$ cat config.mk
export PLATFORM = ihp-sg13g2
export DESIGN_NAME = bist_controller
export DESIGN_NICKNAME = d
export VERILOG_FILES = /design/src/rtl/bist_controller.sv
export SDC_FILE = /design/constraint.sdc
export NUM_CORES = 1
export LEC_CHECK = 0
export ABC_CLOCK_PERIOD_IN_PS = 1900
export BUFFER_PORTS_ARGS = -buffer_cell sg13g2_buf_2
export CORE_AREA = 20 20 83 86
export CTS_CLUSTER_DIAMETER = 200
export CTS_CLUSTER_SIZE = 5
export DETAILED_ROUTE_END_ITERATION = 16
export DIE_AREA = 0 0 103 106
export PLACE_DENSITY = 0.7
export SYNTH_ARGS = -nofsm -noshare
export SYNTH_HDL_FRONTEND = slang
export SYNTH_SLANG_ARGS = --single-unit
$ cat constraint.sdc
create_clock -name clock -period 1.9 [get_ports clock]
set_clock_uncertainty 0.1 [all_clocks]
set_input_delay 0.19 -clock clock [delete_from_list [all_inputs] [get_ports clock]]
set_output_delay 0.19 -clock clock [all_outputs]
set_load 0.02 [all_outputs]
$ cat src/rtl/bist_controller.sv
// BIST session sequencer: INIT -> N x (SHIFT, CAPTURE) -> UNLOAD -> COMPARE -> DONE, with registered strobes.
// Optional macro BIST_ABORT_EN: dropping bist_start mid-session returns to IDLE without a result.
module bist_controller #(
  parameter int               N_PATTERNS = 4,
  parameter int               SCAN_LEN   = 3,
  parameter int               SIG_W      = 16,
  parameter logic [SIG_W-1:0] GOLDEN_SIG = '0
) (
  input  logic             clock,
  input  logic             reset,
  input  logic             bist_start,
  input  logic [SIG_W-1:0] signature,
  output logic             test_mode,
  output logic             scan_en,
  output logic             cut_reset,
  output logic             lfsr_init,
  output logic             lfsr_en,
  output logic             misr_init,
  output logic             misr_en,
  output logic             bist_end,
  output logic             pass_nfail
);

  localparam int PW = $clog2(N_PATTERNS) + 1;
  localparam int SW = $clog2(SCAN_LEN) + 1;
  localparam logic [PW-1:0] PAT_END = PW'(N_PATTERNS);
  localparam logic [SW-1:0] SH_LAST = SW'(SCAN_LEN - 1);

  typedef enum logic [2:0] {IDLE, INIT, SHIFT, CAPTURE, UNLOAD, COMPARE, DONE} state_t;

  state_t        state, state_nxt;
  logic [PW-1:0] pat_cnt, pat_nxt;
  logic [SW-1:0] sh_cnt, sh_nxt;
  logic          test_mode_nxt, scan_en_nxt, cut_reset_nxt, lfsr_init_nxt, lfsr_en_nxt;
  logic          misr_init_nxt, misr_en_nxt, bist_end_nxt, pass_nfail_nxt;

  always_ff @(posedge clock) begin
    if (reset) begin
      state      <= IDLE;
      pat_cnt    <= '0;
      sh_cnt     <= '0;
      test_mode  <= 1'b0;
      scan_en    <= 1'b0;
      cut_reset  <= 1'b0;
      lfsr_init  <= 1'b0;
      lfsr_en    <= 1'b0;
      misr_init  <= 1'b0;
      misr_en    <= 1'b0;
      bist_end   <= 1'b0;
      pass_nfail <= 1'b0;
    end else begin
      state      <= state_nxt;
      pat_cnt    <= pat_nxt;
      sh_cnt     <= sh_nxt;
      test_mode  <= test_mode_nxt;
      scan_en    <= scan_en_nxt;
      cut_reset  <= cut_reset_nxt;
      lfsr_init  <= lfsr_init_nxt;
      lfsr_en    <= lfsr_en_nxt;
      misr_init  <= misr_init_nxt;
      misr_en    <= misr_en_nxt;
      bist_end   <= bist_end_nxt;
      pass_nfail <= pass_nfail_nxt;
    end
  end

  always_comb begin
    state_nxt      = state;
    pat_nxt        = pat_cnt;
    sh_nxt         = sh_cnt;
    test_mode_nxt  = 1'b0;
    scan_en_nxt    = 1'b0;
    cut_reset_nxt  = 1'b0;
    lfsr_init_nxt  = 1'b0;
    lfsr_en_nxt    = 1'b0;
    misr_init_nxt  = 1'b0;
    misr_en_nxt    = 1'b0;
    bist_end_nxt   = 1'b0;
    pass_nfail_nxt = 1'b0;

    case (state)
      IDLE:    if (bist_start) state_nxt = INIT;
      INIT: begin
        state_nxt = SHIFT;
        pat_nxt   = '0;
        sh_nxt    = '0;
      end
      SHIFT, UNLOAD: begin
        if (sh_cnt == SH_LAST) begin
          sh_nxt    = '0;
          state_nxt = (state == SHIFT) ? CAPTURE : COMPARE;
        end else begin
          sh_nxt = sh_cnt + SW'(1);
        end
      end
      CAPTURE: begin
        pat_nxt   = pat_cnt + PW'(1);
        sh_nxt    = '0;
        state_nxt = (pat_nxt == PAT_END) ? UNLOAD : SHIFT;
      end
      COMPARE: state_nxt = DONE;
      DONE:    if (!bist_start) state_nxt = IDLE;
      default: state_nxt = IDLE;
    endcase

`ifdef BIST_ABORT_EN
    if (!bist_start && state != IDLE && state != DONE) state_nxt = IDLE;
`endif

    // Outputs are decoded from the upcoming state so they appear registered with it.
    case (state_nxt)
      INIT: begin
        test_mode_nxt = 1'b1;
        cut_reset_nxt = 1'b1;
        lfsr_init_nxt = 1'b1;
        misr_init_nxt = 1'b1;
      end
      SHIFT: begin
        test_mode_nxt = 1'b1;
        scan_en_nxt   = 1'b1;
        lfsr_en_nxt   = 1'b1;
        misr_en_nxt   = (pat_nxt != '0);
      end
      CAPTURE: test_mode_nxt = 1'b1;
      UNLOAD: begin
        test_mode_nxt = 1'b1;
        scan_en_nxt   = 1'b1;
        misr_en_nxt   = 1'b1;
      end
      DONE: begin
        bist_end_nxt   = 1'b1;
        pass_nfail_nxt = (state == COMPARE) ? (signature == GOLDEN_SIG) : pass_nfail;
      end
      default: ;
    endcase
  end

endmodule

Word level (Yosys, flattened, before mapping). Cells that the tools add are included.

Register bits after elaboration: 16. Input bits: 19. Logic and storage cells: 50. Output and inout port bits: 9.

Reductions and logical operators: 9. Bitwise gates (word level): 1. Mux-type cells: 15. Add/subtract/negate cells: 2. Eq/ne operators: 13.

Operator list (number): $eq A3 B3 Y1 const B (6); $mux W3 (6); $pmux W3 S6 (1); $logic_not A16 Y1 (1); $eq A3 B2 Y1 const B (5); $pmux W3 S2 (2); $reduce_or A2 Y1 (4); $add A3 B1 Y3 const B (2); $eq A3 B1 Y1 const B (2); $mux W1 (5); $reduce_or A4 Y1 (1); $logic_not A3 Y1 (1); $reduce_bool A3 Y1 (1); $pmux W1 S2 (1); $reduce_bool A2 Y1 (1); $not A1 Y1 (1).

Longest topological paths before layout. Gate-level depths: netlist of the first run.

Depth after elaboration: 7. Gate-level depth with buffers: 5. Mapped depth without buffers: 4.

Worst setup path before layout of the first run. No wires, ideal clock.

Kind: reg-to-reg. Start point: register state[2]. End point: register pat_cnt[1]. Slack: 1.026 ns. Cell stages (with the launch flop): 6. Setup time: 0.122 ns. Path buffers: 1. Required time: 1.678 ns. Period minus slack after synthesis: 0.874 ns. Data arrival time: 0.652 ns. Cells stage by stage: dfrbpq_1 buf_16 nand2b_2 o21ai_1 a22oi_1 nor2_1.

Cells in the longest elaborated chain, start to end: 2. Elaborated cells on any way between the ends: 3. Classes of those cells: eq/ne: 2; mux: 1.

RTL lines: start, declared (line 31) `state_t state, state_nxt;`; start signal, assigned (line 52) `state <= state_nxt;`; $eq A3 B2 Y1 / $eq A3 B1 Y1 (equally long branches) (line 81) `case (state)`; $pmux W3 S2 * (line 81); end signal, assigned (line 53) `pat_cnt <= pat_nxt;`; end, declared (line 32) `logic [PW-1:0] pat_cnt, pat_nxt;`.

Every way passes the cells marked *; elsewhere a longest branch is shown, timed or not. A chain may end at the register's enable or synchronous reset.

Final worst setup path of the first run.
Start point: register state[1]. End point: register sh_cnt[1].

Cells in the longest elaborated chain, start to end: 3. Elaborated cells on any way between the ends: 8. Classes of those cells: eq/ne: 4; mux: 1; reduce/logical: 3.

RTL lines: $eq A3 B2 Y1 (tied with other cells) (line 81); $reduce_or A2 Y1 (on tied branches); $pmux W3 S2 / $reduce_bool A2 Y1 (equally long branches); end signal, assigned (line 54) `sh_cnt <= sh_nxt;`; end, declared (line 33) `logic [SW-1:0] sh_cnt, sh_nxt;`.

Parallel ways exist; a longest one is shown, timed or not.

==> results of run 1 <==
[through the flow]
step	std cells	power, mW	instance area (um^2)	util [%]	setup WS [ps]
4_1_cts	159	0.698	2060	54.7	758
3_3_place_gp	154	0.570	2020	53.5	823
2_1_floorplan	129	0.550	1870	-	1030
5_1_grt	159	0.720	2060	54.7	679
6_report	159	0.692	2060	54.7	756
3_5_place_dp	154	0.572	2020	53.5	782
[power groups by stage]
stage	clock network (mW)	registers, mW	logic, mW
final	0.126	0.479	0.0864
after global routing	0.143	0.480	0.0968
after CTS	0.132	0.479	0.0869
after detailed placement	0	0.486	0.0860
after global placement	0	0.486	0.0848
after floorplan	0	0.489	0.0608
[worst max-delay path: cells and delay by family (launching register included)]
| family | cells | cell delay (ps) |
|---|---|---|
| DFF | 1 | 250 |
| xor gates and xnor gates | 1 | 200 |
| buffers and inverters | 1 | 190 |
| AOI/OAI and AO/OA | 2 | 180 |
| and+or+nand+nor | 1 | 110 |
[worst max path at each step]
stage | from | end | slack, ps | cells after the start
after floorplan | state[2] | pat_cnt[1] | 1030 | 5
after global placement | state[1] | sh_cnt[1] | 820 | 5
after detailed placement | state[1] | sh_cnt[1] | 780 | 5
after CTS | state[1] | sh_cnt[1] | 760 | 5
after global routing | state[1] | misr_en | 680 | 5
final | state[1] | sh_cnt[1] | 760 | 5
[per-layer routing]
metal | up-vias | routed length, um
Metal4 | 0 | 124
Metal2 | 409 | 1910
Metal5 | - | 0
Metal3 | 30 | 1270
Metal1 | 487 | -
[cell families after synthesis]
group,Yosys count,synth area share (%)
buf+inv,12,9.38
flops,16,44.5
xor+xnor,1,0.825
compound gates,28,15.1
other cells,1,0.412
simple gates,56,29.7
[layout by cell type, fill, tap and decap left out]
cell,Yosys,routed
buf_2,2,32
nand2_1,3,3
a21oi_1,14,14
nor2b_1,9,9
inv_1,2,2
or4_1,1,1
dfrbpq_1,16,16
a21o_1,1,1
nand4_1,1,1
a22oi_1,5,5
and3_1,1,1
nand2b_1,7,7
nand3_1,3,3
o21ai_1,8,8
nor4_1,10,10
nand3b_1,2,2
buf_1,3,7
tiehi,1,16
nor3_1,3,3
xor2_1,1,1
and2_1,3,3
nand2b_2,1,1
nor2_1,12,12
inv_2,1,1
[state kept, by name, indices dropped and copies added, names as in the netlist]
name / count
bist_end: 1
lfsr_en: 1
misr_en: 1
misr_init: 1
pass_nfail: 1
pat_cnt: 3
scan_en: 1
sh_cnt: 3
state: 3
test_mode: 1
[final cells by class]
class	instances	area (um^2)
Inverter	3	18.1
Multi-Input combinational cell	85	804
Sequential cell	16	784
Clock buffer	5	45.4
Fill cell	225	1710
Timing Repair Buffer	34	296
Tie cell	16	116
==> impl_metrics.json, run 1 <==
{
  "ys_top_cells_by_count": "dfrbpq_1, a21oi_1, nor2_1",
  "yosysWarningCount": 1,
  "clk_latency_ps": 190,
  "whs_path_depth": 2,
  "synth.most_common_cell": "dfrbpq_1",
  "yosysTopAreaCell": "dfrbpq_1",
  "critPathMaxFanout": 8,
  "max_freq_ghz": 0.874,
  "busiest_layer": "Metal2",
  "setup_viol_count_final": 0,
  "setup_tns_ps": 0,
  "worstHoldEndpoint": "sh_cnt[1]",
  "crit_required_ps": 1870,
  "ir_worst_vdd_uv": 2280,
  "max-slew-margin-rel_pct": 93.1,
  "rsz0062_at_grt": "false",
  "start_util_pct": 46.6,
  "share_comb_of_total_power_pct": 12.5,
  "r2r_slack_ps": 760,
  "run_status": "completed",
  "criticalPathCategory": "flop to flop",
  "rows": 16,
  "timing.rr.start": "state[1]",
  "dieArea_um2": 10900,
  "r2r_end": "sh_cnt[1]",
  "synth-seq-cells": 16,
  "cts_root_buf": "buf_2",
  "ant_nets": 0,
  "num_vias": 926,
  "grt_use_metal3_pct": 6.35,
  "arrival_ps": 1110,
  "die_w_um": 103,
  "antenna_found_initial": 0,
  "synth_top_area_share_pct": 44.5,
  "critPathSlowestCell": "dfrbpq_1",
  "grt-ovfl-total": 0,
  "p_switching_mw": 0.130,
  "grt_max_degree": 9,
  "fp.coreArea_um2": 3770,
  "hold_buffers": 0,
  "min_path_type": "input pin to flop",
  "syn_avg_cell_area_um2": 15.4,
  "cts_sinks": 16,
  "cts.htree.levels": 2,
  "hold_slack_ps": 52.2,
  "synthesis.area_um2": 1760,
  "viasPerCell": 5.82,
  "seq_area_frac_synth_pct": 44.5,
  "place_congestion": 0.514,
  "syn2layout_area_growth_pct": 17.2,
  "clockBufferDepth": 2,
  "use_metal4_pct": 0,
  "drive_above_1_share_pct": 21.4,
  "synth_cell_type_count": 27,
  "die_h_um": 106,
  "finalMaxSlewViolations": 0,
  "cp-end-kind": "flop",
  "synth-main-ff-cell": "dfrbpq_1",
  "cts_setup_buffers": 0,
  "drc": 0,
  "track_usage_pct": 4.67,
  "grt.metal2_usage_pct": 13.4,
  "p_leak_nw": 114,
  "first_iter_violations": 59,
  "routed_wl_mm": 3.30,
  "cts-buffers-inserted": 5,
  "crit_chain": "buf_1 -> xor2_1 -> nand3b_1 -> a21o_1 -> a21oi_1",
  "grt_pass1_wl_mm": 5.36,
  "switching_share_pct": 18.8,
  "p_clk_share_pct": 18.2,
  "cts.reportedPaths.clkPinSlew_ps": 50,
  "intPower_mw": 0.562,
  "start_kind": "flop",
  "r2r_cells": 5,
  "worst_slew_pin_slew_ps": 174,
  "powerDensity_nw_per_um2": 335,
  "min_period_over_period_pct": 60.2,
  "dr.pass1.iters": 4,
  "pwr-share-seq_pct": 69.3,
  "cts_tree": "built",
  "hold_violations": 0,
  "wire_per_inst_um": 20.8,
  "min_period_ps": 1140,
  "num_io_pins": 28,
  "cpPeakStageDelay_ps": 250,
  "drv_cap": 0,
  "drv_fanout": 0,
  "place_hpwl_mm": 2.61,
  "n_antenna_cell": 0,
  "nWellTaps": 0,
  "synthTopCellsByArea": "dfrbpq_1, a21oi_1, nor4_1",
  "hp-start": "reset",
  "grt_pass1_vias": 920,
  "nNetsFinal": 180,
  "syn_inst": 114,
  "cts_resized": 0,
  "portBuffers": 27
}
No activity file was read; power rests on OpenSTA's default activity.
==> inputs of run 2 (changes only) <==
--- a/config.mk
+++ b/config.mk
@@ -5,7 +5,7 @@
 export SDC_FILE = /design/constraint.sdc
 export NUM_CORES = 1
 export LEC_CHECK = 0
-export ABC_CLOCK_PERIOD_IN_PS = 1900
+export ABC_CLOCK_PERIOD_IN_PS = 1200
 export BUFFER_PORTS_ARGS = -buffer_cell sg13g2_buf_2
 export CORE_AREA = 20 20 83 86
 export CTS_CLUSTER_DIAMETER = 200
==> constraint.sdc (replaced) <==
create_clock -name clock -period 1.2 [get_ports clock]
set_clock_uncertainty 0.1 [all_clocks]
set_input_delay 0.12 -clock clock [delete_from_list [all_inputs] [get_ports clock]]
set_output_delay 0.12 -clock clock [all_outputs]
set_load 0.02 [all_outputs]
==> run 2 against run 1 <==
Against the previous run:
- hold slack got worse by 22 ps
- flip-flop and latch count did not move
- non-clock buffer count grew 2
- first-iteration DRC count grew 32%
- register-to-register slack lost 590 ps
- setup slack worse by 590 ps
- largest power group unchanged
==> impl_metrics.json, run 2 (synthesis results as in run 1) <==
{
  "run_status": "completed",
  "use_metal4_pct": 0,
  "grt.metal2_usage_pct": 13.2,
  "start_kind": "flop",
  "ir_worst_vdd_uv": 3100,
  "die_w_um": 103,
  "syn2layout_area_growth_pct": 18.7,
  "max_freq_ghz": 0.969,
  "clk_latency_ps": 190,
  "criticalPathCategory": "flop to flop",
  "die_h_um": 106,
  "rows": 16,
  "grt_pass1_vias": 866,
  "grt_max_degree": 9,
  "crit_chain": "buf_1 -> nor2_1 -> and2_1 -> o21ai_1 -> a21oi_1",
  "place_congestion": 0.513,
  "share_comb_of_total_power_pct": 12.5,
  "worst_slew_pin_slew_ps": 203,
  "nWellTaps": 0,
  "final_area_um2": 2090,
  "dr_wl_metal3_mm": 1.23,
  "cp-end-kind": "flop",
  "portBuffers": 27,
  "dr_wl_metal4_um": 83,
  "num_vias": 882,
  "drv_cap": 0,
  "dr.pass1.iters": 4,
  "drv_fanout": 0,
  "routed_wl_mm": 3.29,
  "grt_use_metal3_pct": 5.99,
  "arrival_ps": 990,
  "viasPerCell": 5.48,
  "dpl_cell_area_um2": 2030,
  "finish.utilization_pct": 55.3,
  "start_util_pct": 46.6,
  "finalMaxSlewViolations": 0,
  "wire_per_inst_um": 20.4,
  "fp.coreArea_um2": 3770,
  "setup_viol_count_final": 0,
  "cts-buffers-inserted": 5,
  "first_iter_violations": 78,
  "cts_root_buf": "buf_2",
  "grt-ovfl-total": 0,
  "cts_resized": 0,
  "ant_nets": 0,
  "powerDensity_nw_per_um2": 525,
  "p_switching_mw": 0.204,
  "hold_violations": 0,
  "min_path_type": "input pin to flop",
  "grt_pass1_wl_mm": 5.22,
  "antenna_found_initial": 0,
  "crit_path_start": "state[1]",
  "min_period_ps": 1030,
  "pwr-share-seq_pct": 69.6,
  "busiest_layer": "Metal2",
  "nNetsFinal": 182,
  "critPathSlowestCell": "dfrbpq_1",
  "switching_share_pct": 18.6,
  "p_clk_share_pct": 17.9,
  "clockBufferDepth": 2,
  "hold_slack_ps": 30.4,
  "drc": 0,
  "drt-metal2-wl_mm": 1.97,
  "final_cell_mix": "buf_2, dfrbpq_1, tiehi",
  "track_usage_pct": 4.52,
  "total_power_mw": 1.10,
  "n_antenna_cell": 0,
  "dp_cells": 155,
  "min_period_over_period_pct": 86.0,
  "reg.largest.list": "pat_cnt x3, sh_cnt x3, state x3",
  "critPathMaxFanout": 8,
  "max-slew-margin-rel_pct": 91.9,
  "final_common_cell": "buf_2",
  "cts.reportedPaths.clkPinSlew_ps": 50,
  "timing.rr.start": "state[1]",
  "cpPeakStageDelay_ps": 240,
  "place_ws_ps": 194,
  "drive_above_1_share_pct": 21.7,
  "rsz0062_at_grt": "false",
  "crit_required_ps": 1160,
  "cts_sinks": 16,
  "setup_ws_ps": 168,
  "final_cells": 161,
  "place_hpwl_mm": 2.69,
  "setup_tns_ps": 0,
  "num_io_pins": 28,
  "dieArea_um2": 10900,
  "cts_tree": "built",
  "intPower_mw": 0.892,
  "hp-start": "bist_start",
  "cts.htree.levels": 2,
  "p_leak_nw": 111
}
-- run 2: path summary, 6_finish.rpt --
path	to	slack [ps]	depth (start not counted)
max	scan_en	170	5
min	misr_init	30	2
max reg2reg	scan_en	170	5
min reg2reg	sh_cnt[1]	260	2
-- run 2: power groups by stage --
| stage | logic [mW] | registers (mW) | clock network (mW) |
|---|---|---|---|
| after global placement | 0.132 | 0.773 | 0 |
| after global routing | 0.151 | 0.763 | 0.232 |
| final | 0.137 | 0.763 | 0.197 |
| after detailed placement | 0.134 | 0.773 | 0 |
| after floorplan | 0.0963 | 0.774 | 0 |
| after CTS | 0.136 | 0.762 | 0.205 |
-- run 2: per-layer routing --
layer	part of all wire (%)	up-vias
Metal5	0	-
Metal4	2.5	0
Metal1	-	491
Metal3	38	17
Metal2	60	374
-- run 2: cell type report --
class / count / area, um^2
Clock buffer: 5 / 45.4
Fill cell: 229 / 1690
Inverter: 3 / 18.1
Multi-Input combinational cell: 85 / 804
Sequential cell: 16 / 784
Tie cell: 16 / 116
Timing Repair Buffer: 36 / 321
-- run 2: critical path: cells and delay by family (launching register included) --
family	cells	cell delay, ps
compound gates	2	150
simple gates	2	260
flops	1	240
buf+inv	1	170
-- run 2: repair_timing --
item / in CTS / in global routing
setup buffers: 0 / 0
endpoints found under the hold margin: 1 / 0
hold buffers: 1 / 0
==> inputs of run 3 (changes only) <==
--- a/config.mk
+++ b/config.mk
@@ -7,12 +7,13 @@
 export LEC_CHECK = 0
 export ABC_CLOCK_PERIOD_IN_PS = 1200
 export BUFFER_PORTS_ARGS = -buffer_cell sg13g2_buf_2
+export CAP_MARGIN = 10
 export CORE_AREA = 20 20 83 86
 export CTS_CLUSTER_DIAMETER = 200
 export CTS_CLUSTER_SIZE = 5
 export DETAILED_ROUTE_END_ITERATION = 16
 export DIE_AREA = 0 0 103 106
-export PLACE_DENSITY = 0.7
+export PLACE_DENSITY_LB_ADDON = 0.08
 export SYNTH_ARGS = -nofsm -noshare
 export SYNTH_HDL_FRONTEND = slang
 export SYNTH_SLANG_ARGS = --single-unit
==> run 3 against run 2 <==
Against the previous run:
- flip-flop and latch count did not move
- global-route usage rose by 0.13 points
- clock-buffer cell count did not move
- power hardly changed
- first-iteration DRC count shrank 15%
- hold slack worse by 19 ps
- cell area is 0.35% lower
- setup slack got worse by 23 ps
- utilization fell by 0.19 points
- clock power is essentially flat
- sequential share of layout area is 0.13 points higher
- largest cell class unchanged
==> impl_metrics.json, run 3 (synthesis results as in run 1) <==
{
  "run_status": "completed",
  "n_antenna_cell": 0,
  "dieArea_um2": 10900,
  "cts_resized": 0,
  "r2r_slack_ps": 150,
  "hold_violations": 0,
  "portBuffers": 27,
  "max_freq_ghz": 0.949,
  "cts_tree": "built",
  "max-slew-margin-rel_pct": 92.5,
  "drv_cap": 0,
  "ant_nets": 0,
  "die_h_um": 106,
  "place_hpwl_mm": 2.71,
  "ir_worst_vdd_uv": 2960,
  "clockBufferDepth": 2,
  "track_usage_pct": 4.64,
  "cts_setup_buffers": 0,
  "timing.rr.start": "state[2]",
  "nNetsFinal": 182,
  "critPathMaxFanout": 8,
  "hold_buffers": 0,
  "start_util_pct": 46.6,
  "cts-buffers-inserted": 5,
  "setup_tns_ps": 0,
  "fp.coreArea_um2": 3770,
  "routed_wl_mm": 3.38,
  "min_period_over_period_pct": 87.9,
  "start_kind": "flop",
  "place_congestion": 0.619,
  "first_iter_violations": 66,
  "grt_max_degree": 9,
  "final_cell_mix": "buf_2, dfrbpq_1, tiehi",
  "grt-ovfl-total": 0,
  "cp-end-kind": "flop",
  "criticalPathCategory": "flop to flop",
  "antenna_found_initial": 0,
  "reg.largest.list": "pat_cnt x3, sh_cnt x3, state x3",
  "arrival_ps": 1020,
  "cts.reportedPaths.clkPinSlew_ps": 50,
  "powerDensity_nw_per_um2": 526,
  "drive_above_1_share_pct": 22.4,
  "hp-start": "reset",
  "setup_viol_count_final": 0,
  "drc": 0,
  "die_w_um": 103,
  "cts_sinks": 16,
  "finalMaxSlewViolations": 0,
  "clk_latency_ps": 180,
  "r2r_cells": 5,
  "wire_per_inst_um": 21.0,
  "final_cells": 161,
  "r2r_end": "sh_cnt[1]",
  "rsz0062_at_grt": "false",
  "worst_slew_pin_slew_ps": 188,
  "num_io_pins": 28,
  "final_common_cell": "buf_2",
  "rows": 16,
  "cts.htree.levels": 2,
  "syn2layout_area_growth_pct": 18.2,
  "cts_root_buf": "buf_2",
  "p_leak_nw": 112,
  "dp_cells": 156,
  "nWellTaps": 0,
  "worstHoldEndpoint": "state[0]",
  "drv_fanout": 0,
  "min_period_ps": 1050,
  "grt_pass1_vias": 919,
  "grt_pass1_wl_mm": 5.40,
  "whs_path_depth": 2,
  "viasPerCell": 5.55,
  "dr.pass1.iters": 4,
  "num_vias": 894,
  "min_path_type": "input pin to flop",
  "crit_required_ps": 1170
}
==> run 3: cell types whose count changed in the layout (fill, tap and decap cells not counted), sizes merged <==
cell,delta
dlygate4sd3,-1
buf,+1
==> run 3: worst max path at each step <==
stage / startpoint / end / cells after the start
after floorplan: state[2] / pat_cnt[1] / 5
after global placement: state[2] / sh_cnt[2] / 5
after detailed placement: state[2] / sh_cnt[1] / 5
after CTS: state[1] / sh_cnt[1] / 5
after global routing: state[2] / sh_cnt[2] / 5
final: state[2] / sh_cnt[1] / 5
==> run 3: stage by stage <==
stage               setup WS [ps]  hold WS (ps)  total power [mW]  cell area, um^2  utilization (%)
detailed placement            174           208             0.911             2040             53.9
global placement              191           206             0.908             2040             53.9
CTS                           165          3.60              1.10             2080             55.1
finish                        146          11.9              1.10             2080             55.1
floorplan                     326           107             0.870             1870                -
global route                 76.9         0.196              1.14             2080             55.1
==> run 3: worst max-delay path, stage by stage (launching register included) <==
cell and delay [ps]:
dfrbpq_1 240, buf_2 130, nor2_1 170, o21ai_1 120, a21o_1 130, a21oi_1 60
==> run 3: final cells by class <==
class / instances / area, um^2
fillers: 223 / 1690
multi-input cells: 85 / 804
flip-flops and latches: 16 / 784
repair buffers: 36 / 314
tie cells: 16 / 116
clock buffers: 5 / 45.4
inverters: 3 / 18.1
==> run 3: routing by layer <==
layer   vias to the layer above  GRT usage (%)  share of wire [%]  routed length, um
Metal4                        0              0                1.9                 64
Metal1                      490              -                  -                  -
Metal2                      393           11.6                 52               1750
Metal3                       11           7.54                 46               1570
Metal5                        -              0                  0                  0
==> run 3: where the power goes <==
part | switching [mW] | total [mW] | internal (mW)
sequential | 0.0122 | 0.761 | 0.749
combinational | 0.0791 | 0.140 | 0.0611
clock | 0.112 | 0.194 | 0.0822
total | 0.203 | 1.10 | 0.892
